**src/rtl/tdc_pulse_pair_gen.sv**
```systemverilog
// rtl/tdc_pulse_pair_gen.sv - START/STOP pulse pair generator for TDC stimulus
module tdc_pulse_pair_gen #(
   parameter int CNT_W = 16,
   parameter int PW_W  = 8
) (
   input  logic             clk,
   input  logic             rst,
   input  logic             enable,
   input  logic             arm,
   input  logic [CNT_W-1:0] delay_cycles,
   input  logic [PW_W-1:0]  pulse_width,
   input  logic [CNT_W-1:0] period_cycles,
   input  logic [CNT_W-1:0] burst_count,
   output logic             tdc_start,
   output logic             tdc_stop,
   output logic             busy,
   output logic             done,
   output logic             cfg_error,
   output logic [31:0]      pairs_sent
);

   // Phase arithmetic is one bit wider than the fields so D+W+1 never overflows.
   localparam int TW = CNT_W + 1;

   typedef enum logic {S_IDLE, S_RUN} state_t;

   state_t            r_state;
   logic [TW-1:0]     r_t;
   logic [TW-1:0]     r_d;
   logic [TW-1:0]     r_w;
   logic [TW-1:0]     r_dw;
   logic [TW-1:0]     r_p;
   logic [CNT_W-1:0]  r_b;
   logic [CNT_W-1:0]  r_pair_cnt;
   logic              r_start;
   logic              r_stop;
   logic              r_busy;
   logic              r_done;
   logic              r_cfg_error;
   logic [31:0]       r_pairs_sent;

   // Configuration as seen at arm time: zero width counts as one cycle.
   logic [TW-1:0]     w_d_ext;
   logic [TW-1:0]     w_w_eff;
   logic [TW-1:0]     w_p_ext;
   logic [TW-1:0]     w_d_plus_w;
   logic [TW-1:0]     w_min_p;
   logic              w_cfg_ok;
   logic              w_accept;

   assign w_d_ext    = {1'b0, delay_cycles};
   assign w_w_eff    = (pulse_width == '0) ? TW'(1) : TW'(pulse_width);
   assign w_p_ext    = {1'b0, period_cycles};
   assign w_d_plus_w = w_d_ext + w_w_eff;
   assign w_min_p    = w_d_plus_w + TW'(1);
   assign w_cfg_ok   = (w_d_ext >= w_w_eff) && (w_p_ext >= w_min_p);
   assign w_accept   = (r_state == S_IDLE) && enable && arm;

   // Running phase: outputs are registered from the phase value being loaded.
   logic [TW-1:0]     w_t_next;
   logic              w_wrap;
   logic              w_last;
   logic              w_start_next;
   logic              w_stop_next;
   logic              w_stop_fall;

   assign w_wrap       = (r_t == (r_p - TW'(1)));
   assign w_last       = (r_b != '0) && (r_pair_cnt == r_b);
   assign w_t_next     = w_wrap ? '0 : (r_t + TW'(1));
   assign w_start_next = (w_t_next < r_w);
   assign w_stop_next  = (w_t_next >= r_d) && (w_t_next < r_dw);
   assign w_stop_fall  = r_stop && !w_stop_next;

   assign tdc_start  = r_start;
   assign tdc_stop   = r_stop;
   assign busy       = r_busy;
   assign done       = r_done;
   assign cfg_error  = r_cfg_error;
   assign pairs_sent = r_pairs_sent;

   // Control FSM with all outputs registered.
   always_ff @(posedge clk or posedge rst) begin
      if (rst) begin
         r_state      <= S_IDLE;
         r_t          <= '0;
         r_d          <= '0;
         r_w          <= '0;
         r_dw         <= '0;
         r_p          <= '0;
         r_b          <= '0;
         r_pair_cnt   <= '0;
         r_start      <= 1'b0;
         r_stop       <= 1'b0;
         r_busy       <= 1'b0;
         r_done       <= 1'b0;
         r_cfg_error  <= 1'b0;
         r_pairs_sent <= '0;
      end else begin
         r_done <= 1'b0;
         case (r_state)
            S_IDLE: begin
               if (w_accept) begin
                  if (w_cfg_ok) begin
                     // First START rises on the accepting edge; D>=W>=1 keeps STOP low at t=0.
                     r_state      <= S_RUN;
                     r_t          <= '0;
                     r_d          <= w_d_ext;
                     r_w          <= w_w_eff;
                     r_dw         <= w_d_plus_w;
                     r_p          <= w_p_ext;
                     r_b          <= burst_count;
                     r_pair_cnt   <= '0;
                     r_pairs_sent <= '0;
                     r_start      <= 1'b1;
                     r_stop       <= 1'b0;
                     r_busy       <= 1'b1;
                     r_cfg_error  <= 1'b0;
                  end else begin
                     r_cfg_error  <= 1'b1;
                  end
               end
            end
            S_RUN: begin
               if (!enable) begin
                  // Abort: no done, pair count frozen even if STOP is cut short.
                  r_state <= S_IDLE;
                  r_t     <= '0;
                  r_start <= 1'b0;
                  r_stop  <= 1'b0;
                  r_busy  <= 1'b0;
               end else if (w_wrap && w_last) begin
                  r_state <= S_IDLE;
                  r_t     <= '0;
                  r_start <= 1'b0;
                  r_stop  <= 1'b0;
                  r_busy  <= 1'b0;
                  r_done  <= 1'b1;
               end else begin
                  r_t     <= w_t_next;
                  r_start <= w_start_next;
                  r_stop  <= w_stop_next;
                  if (w_stop_fall) begin
                     r_pairs_sent <= r_pairs_sent + 32'd1;
                     r_pair_cnt   <= r_pair_cnt + CNT_W'(1);
                  end
               end
            end
            default: begin
               r_state <= S_IDLE;
               r_start <= 1'b0;
               r_stop  <= 1'b0;
               r_busy  <= 1'b0;
            end
         endcase
      end
   end

endmodule

```
**config.mk**
```make
export PLATFORM = ihp-sg13g2
export DESIGN_NAME = tdc_pulse_pair_gen
export DESIGN_NICKNAME = d
export VERILOG_FILES = /design/src/rtl/tdc_pulse_pair_gen.sv
export SDC_FILE = /design/constraint.sdc
export NUM_CORES = 1
export LEC_CHECK = 0
export BUFFER_PORTS_ARGS = -buffer_cell sg13g2_buf_2
export CAP_MARGIN = 20
export CORE_MARGIN = 20
export CORE_UTILIZATION = 56
export CTS_BUF_LIST = sg13g2_buf_8
export CTS_CLUSTER_DIAMETER = 40
export DETAILED_ROUTE_END_ITERATION = 16
export HOLD_SLACK_MARGIN = 0.06
export PLACE_DENSITY = 0.78
export SETUP_SLACK_MARGIN = 0.5
export SLEW_MARGIN = 5
export SYNTH_ARGS = -nofsm -noshare
export SYNTH_HDL_FRONTEND = slang
export SYNTH_SLANG_ARGS = --single-unit
```
**constraint.sdc**
```tcl
create_clock -name clk -period 3.4 [get_ports clk]
set_input_delay 0.51 -clock clk [delete_from_list [all_inputs] [get_ports clk]]
set_output_delay 0.51 -clock clk [all_outputs]
set_load 0.005 [all_outputs]
```
# Word level (Yosys, flattened, before mapping)
# Cells that the tools add are included.
# op_classes
reduce_logical	15
div	0
order_cmp	5
bitwise_logic	1
mul	0
n_addsub	6
mux	41
eq_ne	8
n_shift	0
# ops
operator	n
$mux W32	5
$mux W17	5
$mux W16	5
$pmux W32 S2	1
$add A17 B1 Y17 const B	2
$lt A17 B17 Y1	2
$pmux W17 S2	1
$add A32 B1 Y32 const B	1
$pmux W16 S2	1
$mux W1	18
$add A16 B8 Y17	1
$eq A17 B17 Y1	1
$ge A16 B17 Y1	1
$ge A17 B16 Y1	1
$sub A16 B1 Y17 const B	1
$add A16 B1 Y16 const B	1
$eq A16 B16 Y1	1
$ge A16 B8 Y1	1
$reduce_bool A16 Y1	1
$logic_not A8 Y1	1
$mux W8	1
$ne A2 B2 Y1 const B	4
$pmux W1 S2	4
$logic_and A1 B1 Y1	7
other kinds (7)	9
# totals
latchBits	0
reg_bits	153
rom_bits	0
input_bits	60
ram_bits	0
memories	0

# Depth between registers and ports, before layout
# Gate-level depths: netlist of the first run.
# logic_depth
depth_word	11
depth_mapped	24
depth_no_buf	16

# Worst setup path after synthesis of the first run
# No wires, ideal clock.
# synth_timing
path_kind	in2reg
start	input pulse_width[5]
end	register r_t[1]
stages	23
setup_slack_ns	0.079
t_arrival_ns	3.192
path_cell_list	buf_8 > nor4_2 > nand4_1 > buf_4 > nand3_1 > buf_8 > a22oi_1 > a221oi_1 > and4_1 > a22oi_1 > buf_4 > nand2b_2 > a21o_1 > a221oi_1 > nor3_1 > a22oi_1 > nand2_2 > a21oi_2 > buf_4 > nand3_1 > buf_4 > buf_16 > o21ai_1
# synth_between
elab_chain_len	8
# synth_rtl
item	line	rtl
start, declared	11	input logic [PW_W-1:0] pulse_width,
$logic_not A8 Y1	52	assign w_w_eff = (pulse_width == '0) ? TW'(1) : TW'(pulse_width);
$mux W8 *	52	
$add A16 B8 Y17	54	assign w_d_plus_w = w_d_ext + w_w_eff;
$add A17 B1 Y17	55	assign w_min_p = w_d_plus_w + TW'(1);
$ge A16 B17 Y1	56	assign w_cfg_ok = (w_d_ext >= w_w_eff) && (w_p_ext >= w_min_p);
$logic_and A1 B1 Y1 *	56	
$ne A2 B2 Y1 (no line) *	-	
$reduce_and A2 Y1 (no line) *	-	
end signal, assigned	139	r_t <= w_t_next;
end, declared	28	logic [TW-1:0] r_t;
# Every way passes the cells marked *; elsewhere a longest branch is shown, timed or not.
# A chain may end at the register's enable or synchronous reset.

# Worst setup path after layout of the first run
# layout_timing
start	register r_p[3]
end	register r_pair_cnt[12]
# layout_between
elab_chain_len	9
# layout_rtl
item	line	rtl
start, declared	32	logic [TW-1:0] r_p;
start signal, assigned	110	r_p <= w_p_ext;
$sub A16 B1 Y17 *	67	assign w_wrap = (r_t == (r_p - TW'(1)));
$eq A17 B17 Y1 *	67	
$mux W17	69	assign w_t_next = w_wrap ? '0 : (r_t + TW'(1));
$ge A17 B16 Y1 or $lt A17 B17 Y1 (tied branches)	71	assign w_stop_next = (w_t_next >= r_d) && (w_t_next < r_dw);
$logic_and A1 B1 Y1	71	
$logic_not A1 Y1	72	assign w_stop_fall = r_stop && !w_stop_next;
$logic_and A1 B1 Y1	72	
$ne A2 B1 Y1 (no line)	-	
$reduce_and A5 Y1 (no line) *	-	
end signal, assigned	144	r_pair_cnt <= r_pair_cnt + CNT_W'(1);
end, declared	34	logic [CNT_W-1:0] r_pair_cnt;
# Marks and branches as above.

==> results.md, run 1 <==
* Area share of the largest cell type after synthesis at 0.362
* RePlAce Congestion at 0.537
* RSZ-0062 raised after global routing: yes
* Post-synth cell types at 36
* Cell family with most CP delay: simple AND/OR/NAND/NOR gates
* Metal3 Wirelength at 21,300 µm
* Crit end category: flop
* GRT Residual Overflow at 0
* Crit-path max FO at 8
* Post-Syn Instances at 1,357
* Reg2reg start: r_p[3]
* Startpoint of the worst hold path: cfg_error
* CP Class: reg2reg
* Fillers at 1,492
* Syn Area/Cell at 14.4 µm²
* CTS Sinks at 144
* Rows at 48
* Static leakage at 844 nW
* DRT Wirelength at 46,900 µm
* Core Util, Final at 0.692
* Synth area leader: dfrbpq_1
* Core area at 33,800 µm²
* Vias per cell at 6.92
* Worst Skew at 0.0142 ns
* Max-fanout violation count at 1
* Wire length on Metal2 at 22,500 µm
* CTS tree: done
* Routed len/inst at 29.1 µm
* Worst setup SP type: flop
* Main area contributors after synthesis: dfrbpq_1 (36%), mux2_1 (7.7%), o21ai_1 (5.9%)
* Clk Tree Root Cell: buf_8
* IO Pins at 97
* DR DRC count at 0
* H-Tree Depth at 5
* Detail Route Antenna Nets at 0
* Synthesized flop and latch total at 144
* Max-cap violations at 0
* Cell mode on critical path: buf_2
* Die X at 227 µm
* Initial Utilization at 0.577
* Initial DRC Count at 780
* Initial antenna violation count at 0
* Synth Net Count at 1,417
* Total GRT Usage at 0.112
* Die area at 51,300 µm²
* Worst Tran Pin Value at 0.333 ns
* Critical path buffers and inverters at 6
* First-pass GRT wire length at 68,500 µm
* Maximum VDD drop at 3070 µV
* Max stage delay on crit path at 0.26 ns
* Clock Latency Late Sink at 0.31 ns
* Status: complete, but fails checks
* Slowest-stage cell, CP: nand4_1
* Pre-CTS WS at -0.0171 ns
* Dpl cells at 1,474
* Tot Pwr at 6.31 mW
* Min-delay worst type: reg2reg
* Area Overhead vs Synth at 20.0%
* Arr. time, crit path at 3.55 ns
* Final std cells w/o fill at 1,614
* Crit path time final at 3.37 ns
* DP Area at 20,300 µm²
* Post-Syn Area at 19,500 µm²
* Final number of setup-violating endpoints at 0
* Fin. Hold Viols at 0
* Dpl hpwl at 32,300 µm
* Share of cells above drive strength 1 at 0.170
* Metal4 routed WL at 3130 µm
* Cell Chain, Critical Path: nor4_2 -> nand4_1 -> buf_2 -> mux2_1 -> nor3_2 -> nand4_1 -> buf_2 -> nor3_2 -> mux2_1 -> a221oi_1 -> buf_2 -> and3_1 -> o21ai_1 -> a21oi_2 -> nand4_1 -> buf_2 -> nor3_2 -> buf_8 -> buf_1 -> nand3_1 -> xor2_1 -> nor2_1
* Tapcell count at 0
* Ys Warns at 1
* Total CTS buffers at 49
* Worst setup path startpoint: r_p[3]
* Failing checks: fanout limit
* Worst hold slack at 0.290 ns
* Nets@finish at 1,660
* Hold_buf cts at 0
* CTS clk-pin slew, worst paths at 0.03 ns
* Finished Cell Area at 23,400 µm²
* Sum Neg Setup Slack at 0 ns
* Largest net degree at the start of global routing at 17
* Seq/Total Area, Yosys at 0.362
* Diodes inserted at 0
* IO buf count at 96
* Vias in the first global route at 10,300
* Pwr dens at 270 nW/µm²
* Slew headroom at 0.867
* DR pass1 iterations at 5
* Chip Height at 227 µm
* Final period util at 0.990
* Fin. max-slew vios at 0
* Fmax at 297 MHz
* Clock Path Buffers at 3
* Required time of the critical path at 3.58 ns
* Slack of the critical path at 0.0325 ns
* Via count at 11,200
-- timing repair --
item                       in CTS  in global routing
pin swaps                      35                 47
gates resized for setup        74                 83
setup endpoints to repair     129                143
setup buffers                  45                 30
-- sequential cells by signal, indices dropped and copies added (netlist names) --
register and cells:
busy 1, cfg_error 1, done 1, pairs_sent 32
r_b 16, r_d 16, r_dw 17, r_p 16
r_pair_cnt 16, r_state 1, r_t 17, r_w 8
tdc_start 1, tdc_stop 1
-- layout by cell type (no fill, tap or decap), types with 11 or more instances in the layout --
cell type and count:
a21oi_1 82, and4_1 11, or3_1 15, a21o_1 22, nor3_1 37, mux2_1 82
a221oi_1 31, nor2b_1 16, buf_8 67, o21ai_1 126, buf_16 20, dfrbpq_1 140
nor2_1 107, buf_4 11, or2_1 19, xnor2_1 57, a22oi_1 28, nand2_1 103
inv_1 87, nand2b_1 26, buf_2 119, nor3_2 17, nand3_1 63, nand3b_1 11
and2_1 22, nor4_1 18, nand4_1 44, buf_1 144, xor2_1 31
-- Yosys cell counts --
| library cell | instances |
|---|---|
| nor2_2 | 1 |
| nor2b_1 | 16 |
| a21oi_1 | 87 |
| buf_4 | 16 |
| buf_8 | 4 |
| a21oi_2 | 4 |
| a21o_1 | 24 |
| xnor2_1 | 57 |
| nand3b_1 | 11 |
| nor2_1 | 111 |
| buf_2 | 17 |
| inv_1 | 72 |
| or2_1 | 19 |
| o21ai_1 | 126 |
| nand3_1 | 63 |
| buf_16 | 2 |
| nor3_1 | 52 |
| and2_1 | 24 |
| nor4_2 | 7 |
| nor3_2 | 2 |
| a221oi_1 | 31 |
| nand2b_1 | 26 |
| a22oi_1 | 28 |
| or4_1 | 7 |
| and3_1 | 10 |
| nand2_1 | 107 |
| buf_1 | 81 |
| nor4_1 | 19 |
| or3_1 | 16 |
| nand4_1 | 44 |
| and4_1 | 12 |
| nand2b_2 | 1 |
| mux2_1 | 83 |
| nand2_2 | 2 |
| dfrbpq_1 | 144 |
| xor2_1 | 31 |
-- worst paths after layout --
kind                                  endpoint  slack, ns  cells past startpoint
worst max-delay path            r_pair_cnt[12]       0.03                     22
worst min-delay path                 cfg_error       0.29                      2
worst max register to register  r_pair_cnt[12]       0.03                     22
worst min register to register       cfg_error       0.29                      2
max in group asynchronous       pairs_sent[28]       1.97                      6
min in group asynchronous              r_b[15]       0.45                      2
-- where the power goes --
| part | switching, mW | internal (mW) | total, mW |
|---|---|---|---|
| Sequential | 0.376 | 2.84 | 3.22 |
| Combinational | 0.678 | 0.736 | 1.41 |
| Clock | 0.611 | 1.07 | 1.68 |
| Total | 1.67 | 4.64 | 6.31 |
-- worst register-to-register path: cells and delay by family (launching register included) --
| family | cells | stage delay, ns |
|---|---|---|
| xor+xnor | 1 | 0.13 |
| simple gates | 10 | 1.38 |
| compound gates | 3 | 0.41 |
| mux | 2 | 0.41 |
| flops | 1 | 0.19 |
| buf+inv | 6 | 0.74 |
-- per-layer routing --
layer,part of all wire,global-route usage,vias to the layer above
Metal5,0.00026,0,-
Metal4,0.067,0.00334,2
Metal3,0.45,0.185,571
Metal2,0.48,0.269,5214
Metal1,-,-,5382
-- cells by family (layout without fill, tap and decap cells) --
logic type	count (synthesis)	in the layout	synth area share
muxes	83	83	0.0772
DFF	144	144	0.362
buffers and inverters	192	449	0.0796
xor gates and xnor gates	88	88	0.0655
AOI/OAI and AO/OA	300	300	0.156
and+or+nand+nor	550	550	0.260
-- layout make-up --
type	count	area, µm²	share of cell area
flip-flops and latches	144	7060	0.302
multi-input cells	1021	11100	0.474
clock inverters	16	87.1	0.00372
inverters	72	394	0.0168
repair buffers	312	3620	0.155
clock buffers	49	1160	0.0494
No activity file was read; power rests on OpenSTA's default activity.
==> run 2, diff against run 1 <==
--- a/config.mk
+++ b/config.mk
@@ -13,7 +13,7 @@
 export CTS_CLUSTER_DIAMETER = 40
 export DETAILED_ROUTE_END_ITERATION = 16
 export HOLD_SLACK_MARGIN = 0.06
-export PLACE_DENSITY = 0.78
+export PLACE_DENSITY = 0.8
 export SETUP_SLACK_MARGIN = 0.5
 export SLEW_MARGIN = 5
 export SYNTH_ARGS = -nofsm -noshare
==> run 2 against run 1 <==
The flow still finishes with violations (fanout limit). Clock-buffer cell count is the same. Critical endpoint is now r_pair_cnt[13]. Final area grew 3.0%. Sequential cell count is the same. Power grew 1.5%. Highest routed layer unchanged.
==> results.md, run 2 (synthesis gave the netlist of run 1 again) <==
* Status: complete, but fails checks
* Failing checks: fanout limit
* Area Overhead vs Synth at 23.6%
* Die X at 227 µm
* DR DRC count at 0
* Via count at 11,600
* Critical path buffers and inverters at 6
* Worst setup path startpoint: r_p[2]
* Crit-path max FO at 4
* Cell mode on critical path: buf_2
* Core area at 33,800 µm²
* GRT Residual Overflow at 0
* Multi-input gate area in the final layout at 11,100 µm²
* Crit path depth at 22
* Max stage delay on crit path at 0.21 ns
* CTS Sinks at 144
* Min-delay worst type: reg2reg
* RSZ-0062 raised after global routing: yes
* Clk Tree Root Cell: buf_8
* Detail Route Antenna Nets at 0
* Number of flip-flops under the largest register name at 32
* Most frequent cells in the layout: buf_1 (160), dfrbpq_1 (142), o21ai_1 (126), buf_2 (120), nor2_1 (105)
* Crit end category: flop
* Pre-CTS WS at -0.0979 ns
* Initial Utilization at 0.577
* Cell Chain, Critical Path: nor4_2 -> nand4_1 -> buf_2 -> nor2_2 -> xnor2_1 -> nand4_1 -> buf_2 -> nor3_2 -> buf_2 -> buf_2 -> mux2_1 -> a221oi_1 -> buf_2 -> and3_1 -> o21ai_1 -> a21oi_2 -> nand4_1 -> nor3_2 -> buf_2 -> nand4_1 -> xor2_1 -> nor2_1
* Total GRT Usage at 0.117
* Final number of setup-violating endpoints at 0
* Worst Skew at 0.0110 ns
* IO Pins at 97
* Clock Path Buffers at 3
* Dpl hpwl at 32,700 µm
* IO buf count at 96
* Fillers at 1,402
* Fmax at 300 MHz
* Slowest-stage cell, CP: nor4_2
* Initial antenna violation count at 0
* DR pass1 iterations at 5
* Worst Tran Pin Value at 0.390 ns
* Die area at 51,300 µm²
* Fin. Hold Viols at 0
* First-pass GRT wire length at 71,400 µm
* Pwr dens at 266 nW/µm²
* Hold Path End: cfg_error
* Tapcell count at 0
* Reg2reg start: r_p[2]
* Vias in the first global route at 10,500
* Nets@finish at 1,688
* Slew headroom at 0.845
* Core Util, Final at 0.713
* Commonest non-fill, non-tap cell in the layout: buf_1
* R2R cell count at 22
* Maximum VDD drop at 5070 µV
* CTS tree: done
* FF-to-FF End: r_pair_cnt[13]
* CP Class: reg2reg
* Slack of the critical path at 0.0619 ns
* Max-fanout violation count at 1
* Share of cells above drive strength 1 at 0.178
* R2r setup slk at 0.06 ns
* Sequential cell area at 7060 µm²
* Diodes inserted at 0
* Startpoint of the worst hold path: cfg_error
* DRT Wirelength at 49,900 µm
* Clock Latency Late Sink at 0.31 ns
* Arr. time, crit path at 3.52 ns
* Worst setup SP type: flop
* Final period util at 0.982
* Worst hold stages at 2
* H-Tree Depth at 5
* Routed len/inst at 30.4 µm
* Largest net degree at the start of global routing at 17
* Chip Height at 227 µm
* Crit path time final at 3.34 ns
* Initial DRC Count at 1,004
* Total CTS buffers at 49
* Static leakage at 827 nW
* RePlAce Congestion at 0.536
* Max-cap violations at 0
* Fin. max-slew vios at 0
* CTS clk-pin slew, worst paths at 0.03 ns
* Rows at 48
* Required time of the critical path at 3.58 ns
* Cell family with most CP delay: simple AND/OR/NAND/NOR gates
* Vias per cell at 7.04
run 2: where the power goes:
| part | internal [mW] | switching [mW] |
|---|---|---|
| clock network | 1.07 | 0.619 |
| registers | 2.84 | 0.357 |
| logic | 0.794 | 0.729 |
| total | 4.70 | 1.70 |
run 2: final cells by class:
class,instances,area share
multi-input cells,1021,0.461
flip-flops and latches,144,0.293
repair buffers,340,0.178
clock buffers,49,0.0479
inverters,72,0.0163
clock inverters,16,0.00361
run 2: how the worst max path moves through the flow:
stage	slack [ns]	end
after floorplan	0.14	r_t[1]
final	0.06	r_pair_cnt[13]
after global routing	-0.06	r_pair_cnt[13]
after detailed placement	-0.1	r_pair_cnt[9]
after CTS	0.26	r_pair_cnt[13]
after global placement	0.07	r_b[11]
run 2: timing repair:
action,CTS,global route
pin swaps,40,60
hold buffers,0,0
setup buffers,59,25
resized for setup,110,81
endpoints found under the setup margin,142,143
run 2: worst reg2reg max path, stage delays in order, from the launching register on:
cell and delay [ns]:
dfrbpq_2 0.18, nor4_2 0.21, nand4_1 0.21, buf_2 0.16, nor2_2 0.07, xnor2_1 0.14, nand4_1 0.15, buf_2 0.12
nor3_2 0.13, buf_2 0.13, buf_2 0.08, mux2_1 0.16, a221oi_1 0.16, buf_2 0.13, and3_1 0.13, o21ai_1 0.13
a21oi_2 0.12, nand4_1 0.20, nor3_2 0.14, buf_2 0.13, nand4_1 0.13, xor2_1 0.13, nor2_1 0.08
run 2: through the flow:
stage               cells  setup TNS (ns)  hold slack [ns]  power [mW]  instance area [µm²]
floorplan            1357               0            0.275        4.03                19500
CTS                  1617               0            0.292        6.19                23300
finish               1642               0            0.292        6.40                24100
global placement     1492               0            0.289        4.30                20500
global route         1642          -0.837            0.315        6.63                24100
detailed placement   1493           -3.62            0.285        4.36                20500
run 2: layer usage:
metal	wire, µm	GRT usage
Metal2	23700	0.289
Metal5	76	0
Metal3	21900	0.187
Metal4	4200	0.00565
==> run 3, diff against run 2 <==
--- a/config.mk
+++ b/config.mk
@@ -5,6 +5,7 @@
 export SDC_FILE = /design/constraint.sdc
 export NUM_CORES = 1
 export LEC_CHECK = 0
+export ABC_AREA = 1
 export BUFFER_PORTS_ARGS = -buffer_cell sg13g2_buf_2
 export CAP_MARGIN = 20
 export CORE_MARGIN = 20
==> run 3 against run 2 <==
The flow finishes with violations (fanout limit, setup timing). Synthesized area fell by 11%. Cell count increased by 2.4%. Power fell by 12%. Fmax shrank 4.1%. First-iteration DRC count is 9.9% lower. Worst setup slack worse by 0.14 ns. Clock power down 2%. Global-route usage down 1.0 points. Combinational power is 24% lower. Critical path type unchanged.
==> results.md, run 3 <==
* Crit end category: flop
* Share of cells above drive strength 1 at 0.352
* Sequential cell area at 7070 µm²
* Vias per cell at 6.23
* Seq/Total Area, Yosys at 0.408
* Synth Net Count at 1,385
* Final period util at 1.02
* Tot Pwr at 5.63 mW
* Final number of setup-violating endpoints at 4
* Top FF cell, synth: dfrbpq_1
* Synth cell count leaders: nand2_1 (383), inv_1 (158), dfrbpq_1 (144)
* Clock Latency Late Sink at 0.31 ns
* Failing checks: fanout limit, setup timing
* Diodes inserted at 0
* Clock Path Buffers at 3
* Dpl hpwl at 27,800 µm
* Total CTS buffers at 49
* IO buf count at 96
* Share of total power in sequential cells at 0.501
* Max-fanout violation count at 1
* Routed len/inst at 26.3 µm
* Arr. time, crit path at 3.67 ns
* Area share of the largest cell type after synthesis at 0.408
* Pre-CTS WS at -0.213 ns
* Min-delay worst type: reg2reg
* Clk pwr share at 0.293
* Initial Utilization at 0.580
* DR pass1 iterations at 5
* Slack of the critical path at -0.0809 ns
* Static leakage at 630 nW
* Initial DRC Count at 905
* Cell family with most CP delay: simple AND/OR/NAND/NOR gates
* Final std cells w/o fill at 1,681
* Via count at 10,500
* Fmax at 287 MHz
* DR DRC count at 0
* Post-Syn Instances at 1,325
* CTS clk-pin slew, worst paths at 0.03 ns
* Core Util, Final at 0.798
* Pwr dens at 237 nW/µm²
* Commonest non-fill, non-tap cell in the layout: nand2_2
* Post-synth cell types at 32
* CP Class: reg2reg
* Critical path buffers and inverters at 9
* Max stage delay on crit path at 0.26 ns
* Required time of the critical path at 3.59 ns
* Syn Area/Cell at 13.0 µm²
* Worst Tran Pin Value at 0.318 ns
* Initial antenna violation count at 0
* Max-cap violations at 0
* Rows at 45
* Synthesized flop and latch total at 144
* Hold_buf cts at 0
* CTS tree: done
* Slew headroom at 0.873
* Synth area leader: dfrbpq_1
* Sum Neg Setup Slack at -0.117 ns
* Total GRT Usage at 0.107
* NetSw at 1.35 mW
* Pint at 4.28 mW
* GRT Residual Overflow at 0
* Nets@finish at 1,727
* Core area at 29,800 µm²
* Detail Route Antenna Nets at 0
* CTS Sinks at 144
* H-Tree Depth at 5
* Most frequent cell after synthesis: nand2_1
* Ys Warns at 1
* Maximum VDD drop at 5760 µV
* Chip Height at 216 µm
* Sw Share at 0.240
* Cell mode on critical path: nand2_2
* RePlAce Congestion at 0.529
* Clk Tree Root Cell: buf_8
* Fin. Hold Viols at 0
* First-pass GRT wire length at 59,300 µm
* Status: complete, but fails checks
* Worst setup SP type: flop
* Crit-path max FO at 4
* Most frequent cells in the layout: nand2_2 (231), nand2_1 (194), inv_1 (163), dfrbpq_1 (138), buf_1 (137)
* Dpl cells at 1,526
* Vias in the first global route at 9,356
* Finished Cell Area at 23,800 µm²
* Slowest-stage cell, CP: dfrbpq_1
* Worst Skew at 0.00772 ns
* Logic pwr share at 0.207
* Die X at 216 µm
* Area Overhead vs Synth at 37.5%
* Fillers at 1,069
* Worst hold slack at 0.302 ns
* Number of flip-flops under the largest register name at 32
* Post-Syn Area at 17,300 µm²
* DRT Wirelength at 44,100 µm
* Tapcell count at 0
* Largest net degree at the start of global routing at 17
* Fin. max-slew vios at 0
* RSZ-0062 raised after global routing: yes
* Multi-input gate area in the final layout at 9520 µm²
* Crit path time final at 3.48 ns
* DP Area at 19,100 µm²
* IO Pins at 97
* Die area at 46,500 µm²
* Main area contributors after synthesis: dfrbpq_1 (41%), nand2_1 (16%), inv_1 (5.0%)
## run 3: changes by cell type after synthesis, moves of 23 or more
| cell | before | now |
|---|---|---|
| nand2_1 | 107 | 383 |
| buf_1 | 81 | 12 |
| a221oi_1 | 31 | 1 |
| mux2_1 | 83 | 0 |
| nand4_1 | 44 | 14 |
| nand2_2 | 2 | 42 |
| a21oi_1 | 87 | 42 |
| a21o_1 | 24 | 1 |
| inv_1 | 72 | 158 |
| and2_1 | 24 | 1 |
| o21ai_1 | 126 | 77 |
## run 3: area by class of cell
class                      count  area share
clock inverter                16     0.00366
clock buffer                  49      0.0486
multi-input combinational    971       0.401
timing repair buffer         341       0.211
sequential                   144       0.297
inverter                     160      0.0387
## run 3: path summary, 6_finish.rpt
check	startpoint	end	slack (ns)	cells past startpoint
max	r_t[1]	pairs_sent[30]	-0.08	32
min	r_w[0]	r_w[0]	0.30	2
min reg2reg	r_w[0]	r_w[0]	0.30	2
max reg2reg	r_t[1]	pairs_sent[30]	-0.08	32
max in group asynchronous	rst	r_p[2]	2.07	5
min in group asynchronous	rst	pairs_sent[24]	0.46	2
## run 3: routing by layer
metal   vias up  global-route usage  routed length, µm
Metal1     5021                   -                  -
Metal2     4790               0.284              22800
Metal3      663               0.158              16800
Metal4        0             0.00134               4550
Metal5        -                   0                  0
## run 3: tightest hold or removal path, cell delays in order, from the launching register on
cell and delay (ns):
dfrbpq_1 0.18, nor2_2 0.06, a21oi_1 0.03
## run 3: kinds of logic after synthesis
kind of cell | synth area share
flops | 0.408
xor+xnor | 0.0546
buf+inv | 0.0953
simple gates | 0.365
compound gates | 0.0774
## run 3: power groups by stage
stage | combinational [mW] | clock (mW) | sequential, mW
6_report | 1.16 | 1.65 | 2.82
5_1_grt | 1.26 | 1.73 | 2.84
4_1_cts | 0.938 | 1.62 | 2.80
3_5_place_dp | 0.817 | 0 | 2.81
3_3_place_gp | 0.791 | 0 | 2.81
2_1_floorplan | 0.588 | 0 | 2.77
## run 3: repair_timing
item                       in CTS  in global routing
gates resized for setup       167                244
setup buffers                  67                 23
pin swaps                      30                 80
setup endpoints to repair     143                143
